==> src/rtl/xdma_c2h_axis_rr_arbiter_pkg.sv <==
// Shared XDMA/UDP stream constants and arbiter state encoding.
// Imported by the C2H arbiter and its register slice.
package xdma_udp_pkg;

    localparam int XDMA_AXIS_TDATA_WIDTH = 512;
    localparam int XDMA_AXIS_TKEEP_WIDTH = XDMA_AXIS_TDATA_WIDTH / 8;
    localparam int XDMA_AXIS_TUSER_WIDTH = 1;

    typedef enum logic {
        ARB_IDLE = 1'b0,
        ARB_BUSY = 1'b1
    } arb_state_t;

endpackage

==> src/rtl/xdma_c2h_axis_rr_arbiter_skid.sv <==
// Two-entry AXI-Stream register slice (main + skid registers).
// The output is driven only from the main registers; ready is registered.
module axis_skid_slice #(
    parameter int WIDTH = 8
) (
    input  logic             clk,
    input  logic             rst_n,
    input  logic             in_valid,
    output logic             in_ready,
    input  logic [WIDTH-1:0] in_data,
    output logic             out_valid,
    input  logic             out_ready,
    output logic [WIDTH-1:0] out_data
);

    logic             main_valid;
    logic             skid_valid;
    logic [WIDTH-1:0] main_data;
    logic [WIDTH-1:0] skid_data;
    logic             push;
    logic             pop;

    assign in_ready  = !skid_valid;
    assign push      = in_valid && !skid_valid;
    assign pop       = main_valid && out_ready;
    assign out_valid = main_valid;
    assign out_data  = main_data;

    always_ff @(posedge clk or negedge rst_n) begin
        if (!rst_n) begin
            main_valid <= 1'b0;
            skid_valid <= 1'b0;
            main_data  <= '0;
            skid_data  <= '0;
        end else if (pop) begin
            // A full skid blocks push, so it always refills main first
            if (skid_valid) begin
                main_data  <= skid_data;
                skid_valid <= 1'b0;
            end else if (push) begin
                main_data <= in_data;
            end else begin
                main_valid <= 1'b0;
            end
        end else if (push) begin
            if (!main_valid) begin
                main_data  <= in_data;
                main_valid <= 1'b1;
            end else begin
                skid_data  <= in_data;
                skid_valid <= 1'b1;
            end
        end
    end

endmodule

==> src/rtl/xdma_c2h_axis_rr_arbiter.sv <==
// Packet-level round-robin merge of two RX streams onto the XDMA C2H channel.
// Beats of different packets never interleave; output goes through a skid slice.
module xdma_c2h_axis_rr_arbiter
    import xdma_udp_pkg::*;
#(
    parameter int TDATA_WIDTH = XDMA_AXIS_TDATA_WIDTH,
    parameter int TKEEP_WIDTH = XDMA_AXIS_TKEEP_WIDTH,
    parameter int TUSER_WIDTH = XDMA_AXIS_TUSER_WIDTH
) (
    input  logic                   xdma_clk,
    input  logic                   xdma_reset,

    input  logic                   s0_axis_tvalid,
    output logic                   s0_axis_tready,
    input  logic [TDATA_WIDTH-1:0] s0_axis_tdata,
    input  logic [TKEEP_WIDTH-1:0] s0_axis_tkeep,
    input  logic [TUSER_WIDTH-1:0] s0_axis_tuser,
    input  logic                   s0_axis_tlast,

    input  logic                   s1_axis_tvalid,
    output logic                   s1_axis_tready,
    input  logic [TDATA_WIDTH-1:0] s1_axis_tdata,
    input  logic [TKEEP_WIDTH-1:0] s1_axis_tkeep,
    input  logic [TUSER_WIDTH-1:0] s1_axis_tuser,
    input  logic                   s1_axis_tlast,

    output logic                   m_axis_tvalid,
    input  logic                   m_axis_tready,
    output logic [TDATA_WIDTH-1:0] m_axis_tdata,
    output logic [TKEEP_WIDTH-1:0] m_axis_tkeep,
    output logic [TUSER_WIDTH-1:0] m_axis_tuser,
    output logic                   m_axis_tlast,

    output logic                   grant_idx,
    output logic [31:0]            pkt_cnt0,
    output logic [31:0]            pkt_cnt1
);

    localparam int PW = TDATA_WIDTH + TKEEP_WIDTH + TUSER_WIDTH + 1;

    arb_state_t    state_q;
    arb_state_t    state_d;
    logic          grant_q;
    logic          grant_d;
    logic          rr_last_q;

    logic          sel_valid;
    logic          sel_last;
    logic [PW-1:0] sel_payload;
    logic          push_valid;
    logic          slice_ready;
    logic [PW-1:0] slice_out;
    logic          beat_acc;
    logic          pkt_done;

    assign sel_valid = grant_q ? s1_axis_tvalid : s0_axis_tvalid;
    assign sel_last  = grant_q ? s1_axis_tlast : s0_axis_tlast;

    assign sel_payload = grant_q
        ? {s1_axis_tdata, s1_axis_tkeep, s1_axis_tuser, s1_axis_tlast}
        : {s0_axis_tdata, s0_axis_tkeep, s0_axis_tuser, s0_axis_tlast};

    assign beat_acc  = (state_q == ARB_BUSY) && sel_valid && slice_ready;
    assign pkt_done  = beat_acc && sel_last;
    assign grant_idx = grant_q;

    always_comb begin
        state_d        = state_q;
        grant_d        = grant_q;
        push_valid     = 1'b0;
        s0_axis_tready = 1'b0;
        s1_axis_tready = 1'b0;
        unique case (state_q)
            ARB_IDLE: begin
                // Tie goes to whoever did not finish the previous packet
                if (s0_axis_tvalid || s1_axis_tvalid) begin
                    if (s0_axis_tvalid && s1_axis_tvalid) begin
                        grant_d = ~rr_last_q;
                    end else begin
                        grant_d = s1_axis_tvalid;
                    end
                    state_d = ARB_BUSY;
                end
            end
            ARB_BUSY: begin
                push_valid = sel_valid;
                if (grant_q) begin
                    s1_axis_tready = slice_ready;
                end else begin
                    s0_axis_tready = slice_ready;
                end
                if (pkt_done) begin
                    state_d = ARB_IDLE;
                end
            end
        endcase
    end

    always_ff @(posedge xdma_clk or negedge xdma_reset) begin
        if (!xdma_reset) begin
            state_q   <= ARB_IDLE;
            grant_q   <= 1'b0;
            rr_last_q <= 1'b1;
        end else begin
            state_q <= state_d;
            grant_q <= grant_d;
            if (pkt_done) begin
                rr_last_q <= grant_q;
            end
        end
    end

    always_ff @(posedge xdma_clk or negedge xdma_reset) begin
        if (!xdma_reset) begin
            pkt_cnt0 <= '0;
            pkt_cnt1 <= '0;
        end else if (pkt_done) begin
            if (grant_q) begin
                pkt_cnt1 <= pkt_cnt1 + 32'd1;
            end else begin
                pkt_cnt0 <= pkt_cnt0 + 32'd1;
            end
        end
    end

    axis_skid_slice #(
        .WIDTH (PW)
    ) u_slice (
        .clk       (xdma_clk),
        .rst_n     (xdma_reset),
        .in_valid  (push_valid),
        .in_ready  (slice_ready),
        .in_data   (sel_payload),
        .out_valid (m_axis_tvalid),
        .out_ready (m_axis_tready),
        .out_data  (slice_out)
    );

    assign {m_axis_tdata, m_axis_tkeep, m_axis_tuser, m_axis_tlast} = slice_out;

endmodule

==> config.mk <==
export PLATFORM = ihp-sg13g2
export DESIGN_NAME = xdma_c2h_axis_rr_arbiter
export DESIGN_NICKNAME = d
export VERILOG_FILES = /design/src/rtl/xdma_c2h_axis_rr_arbiter_pkg.sv /design/src/rtl/xdma_c2h_axis_rr_arbiter_skid.sv /design/src/rtl/xdma_c2h_axis_rr_arbiter.sv
export SDC_FILE = /design/constraint.sdc
export NUM_CORES = 2
export LEC_CHECK = 0
export BUFFER_PORTS_ARGS = -buffer_cell sg13g2_buf_4
export CORE_AREA = 25 25 600 603
export DETAILED_ROUTE_END_ITERATION = 8
export DIE_AREA = 0 0 625 628
export HOLD_SLACK_MARGIN = 0.1
export PLACE_DENSITY_LB_ADDON = 0.2
export SYNTH_ARGS = -nofsm -noshare
export SYNTH_HDL_FRONTEND = slang
export SYNTH_SLANG_ARGS = --single-unit
export TNS_END_PERCENT = 1
==> constraint.sdc <==
create_clock -name xdma_clk -period 1.4 [get_ports xdma_clk]
set_input_delay 0.21 -clock xdma_clk [delete_from_list [all_inputs] [get_ports xdma_clk]]
set_output_delay 0.21 -clock xdma_clk [all_outputs]
set_load 0.05 [all_outputs]
==> flow_summary.ini <==
[critical_path]
endpoint_kind = flop
cp.arrival_ns = 1.76
setup.worst_path.start_class = flop
cp.required_ns = 1.73
path_max_fanout = 6
crit_type = reg2reg

[die]
num_rows = 152
n_tap_cell = 0
initial_core_util = 0.335
ios = 1807
die_area_mm2 = 0.393
die-height_um = 628
coreArea_mm2 = 0.330
die_w_um = 625

[routing]
wl_metal3_mm = 186
drtIter0Drc = 4349
num_vias = 62300
wirelength_mm = 418
ant_nets = 0
firstDrtPassIters = 5
wl_per_cell_um = 40.5
route.detailed.drc = 0
wl_metal4_mm = 22.5
wl_metal2_mm = 209
viasPerCell = 6.04

[global_route]
grt_usage = 0.132
overflow = 0
grt_pass1_wl_mm = 568
first_global_vias = 63800
grt_max_degree = 17
antenna_found_initial = 23

[power_and_ir_drop]
p_seq_frac = 0.397
clkPwrFrac = 0.175
swShare = 0.323
p_leak_nw = 11500
p_sw_w = 0.0612
intPower_w = 0.128
ir_drop_mv = 38.8
power_frac_comb = 0.428
power.density_mw_per_mm2 = 1060

[layout]
num-fill-cells = 17000
area_growth_pct = 61.6
stdcell_count = 10300
layout_commonest_cell = buf_4
drive_above_1_share = 0.309
fin_util = 0.541
layout_common_cells = 1,992 x buf_4, 1,221 x dfrbpq_1, 1,148 x dlygate4sd3_1
num-nets-final = 11500

[sta]
maxSlewViolCount = 0
finalSetupTns_ns = -0.0791
rsz0062_at_grt = yes
max_slew_margin = 0.857
whs_ns = 0.230
finalHoldViolCount = 0
fmax_mhz = 696
period_minus_slack_ns = 1.44
clock_skew_ns = 0.0146
drv_fanout = 1
fin_ws_ns = -0.0363
min_period_over_period = 1.03
worst_slew_pin_slew_ns = 0.359
finalSetupViolations = 3

[logic_synthesis]
netlist_instances = 6026
synth_cell_types = 31
yosysTopAreaCell = dfrbpq_1
ys_ff_latch = 1225
syn-cell-area_mm2 = 0.111
synth_fp_nets = 7187
netlist_top_cells_area = dfrbpq_1 54%, mux2_1 9.6%, a21oi_1 9.5%
yosysTopAreaCellShare = 0.543
avgSynthCellArea_um2 = 18.3
synth-warning-count = 1
ys_seq_area_frac = 0.543

[placement]
dp_slack_ns = -0.601
io_buffers = 1806
dpl.hpwl_mm = 334
gp_congestion = 0.694
dp_cells = 8941

[clocking]
clock-root-buffer = buf_16
htree_levels = 5
clk_latency_ns = 0.45
clkTransAtPathRegs_ns = 0.02
clockBufferDepth = 4
numCtsBuffers = 203
cts_tree = built
clock-sinks = 1225

[status]
violations = fanout limit, setup timing
outcome = finished with violations

[hold_path]
hold_path_class = in2reg

[run]
maxCapViolCount = 0
==> repair_timing <==
action	4_1_cts	5_1_grt
hold buffers	1146	3
gates resized for setup	361	333
setup endpoints to repair	808	472
pin swaps	13	11
endpoints found under the hold margin	1193	4
setup buffers	17	5
==> metal layers <==
layer | vias up | share of wire | track usage
Metal1 | 30100 | - | -
Metal5 | - | 0.0035 | 0.00106
Metal2 | 29900 | 0.50 | 0.312
Metal4 | 80 | 0.054 | 0.00979
Metal3 | 2234 | 0.44 | 0.213
==> critical path: stages, from the launching register on <==
cell           delay (ns)
dfrbpq_2             0.21
buf_8                0.09
buf_2                0.09
buf_1                0.13
and2_2               0.15
a21oi_1              0.04
dlygate4sd3_1        0.40
a21oi_1              0.11
mux2_1               0.11
==> state kept, by name, summed over array words and instances (netlist names) <==
signal and flops:
u_slice.out_valid 1, pkt_cnt0 32, u_slice.skid_valid 1, u_slice.out_data 578, state_q 1, pkt_cnt1 32
u_slice.skid_data 578, rr_last_q 1, grant_idx 1
==> stage by stage <==
stage                     total power, W  area, µm²
after floorplan                    0.118     111000
after global placement             0.148     146000
after detailed placement           0.149     146000
after CTS                          0.187     176000
after global routing               0.197     179000
final                              0.189     179000
==> synth_stat cells <==
cell      instances
mux2_1          582
buf_16           57
nand3b_1          1
nand2_1         599
inv_2             1
dfrbpq_1       1225
a21oi_1        1157
nand3_1          26
nor2b_2           1
nor3_1            7
nor4_2           11
nand2b_1          2
or4_1             4
buf_8            24
inv_1             5
and2_1          588
nor2b_1           2
and4_1            8
buf_2           240
a21oi_2           1
nor4_1           12
xor2_1           27
nand4_1          25
a22oi_1           1
and3_1            7
nor3_2            1
o21ai_1         579
xnor2_1          37
buf_1            58
nor2_1          583
buf_4           155
==> power by group through the flow <==
stage | logic (W) | registers, W | clock network (W)
floorplan | 0.0304 | 0.0871 | 0
global route | 0.0857 | 0.0764 | 0.0346
global placement | 0.0732 | 0.0752 | 0
detailed placement | 0.0739 | 0.0754 | 0
finish | 0.0810 | 0.0752 | 0.0331
CTS | 0.0782 | 0.0752 | 0.0333
==> final cells by class <==
type | count | area (µm²) | share of cell area
Timing Repair Buffer | 4610 | 64500 | 0.361
Sequential cell | 1225 | 60000 | 0.336
Multi-Input combinational cell | 4261 | 44500 | 0.249
Clock buffer | 210 | 9530 | 0.0533
Inverter | 6 | 50.8 | 0.000284
Antenna cell | 3 | 16.3 | 0.0000914
Clock inverter | 1 | 7.26 | 0.0000406
==> cell families (layout without fill, tap and decap cells) <==
| group | Yosys count | count (layout) | synth area share |
|---|---|---|---|
| simple gates | 1877 | 1877 | 0.138 |
| buf+inv | 540 | 4827 | 0.0727 |
| other cells | 0 | 3 | 0 |
| xor+xnor | 64 | 64 | 0.00841 |
| flops | 1225 | 1225 | 0.543 |
| compound gates | 1738 | 1738 | 0.143 |
| mux | 582 | 582 | 0.0956 |
==> final timing paths <==
check | startpoint | endpoint | slack (ns) | cells after the start
setup / recovery | grant_idx | u_slice.out_data[119] | -0.04 | 8
hold / removal | s1_axis_tkeep[14] | u_slice.skid_data[16] | 0.23 | 6
setup reg to reg | grant_idx | u_slice.out_data[119] | -0.04 | 8
hold reg to reg | u_slice.skid_data[451] | u_slice.skid_data[451] | 0.28 | 2
max in group asynchronous | xdma_reset | u_slice.out_data[249] | 0.10 | 7
min in group asynchronous | xdma_reset | u_slice.skid_data[404] | 0.57 | 4
Note: power is estimated with default switching activity, not from simulation.
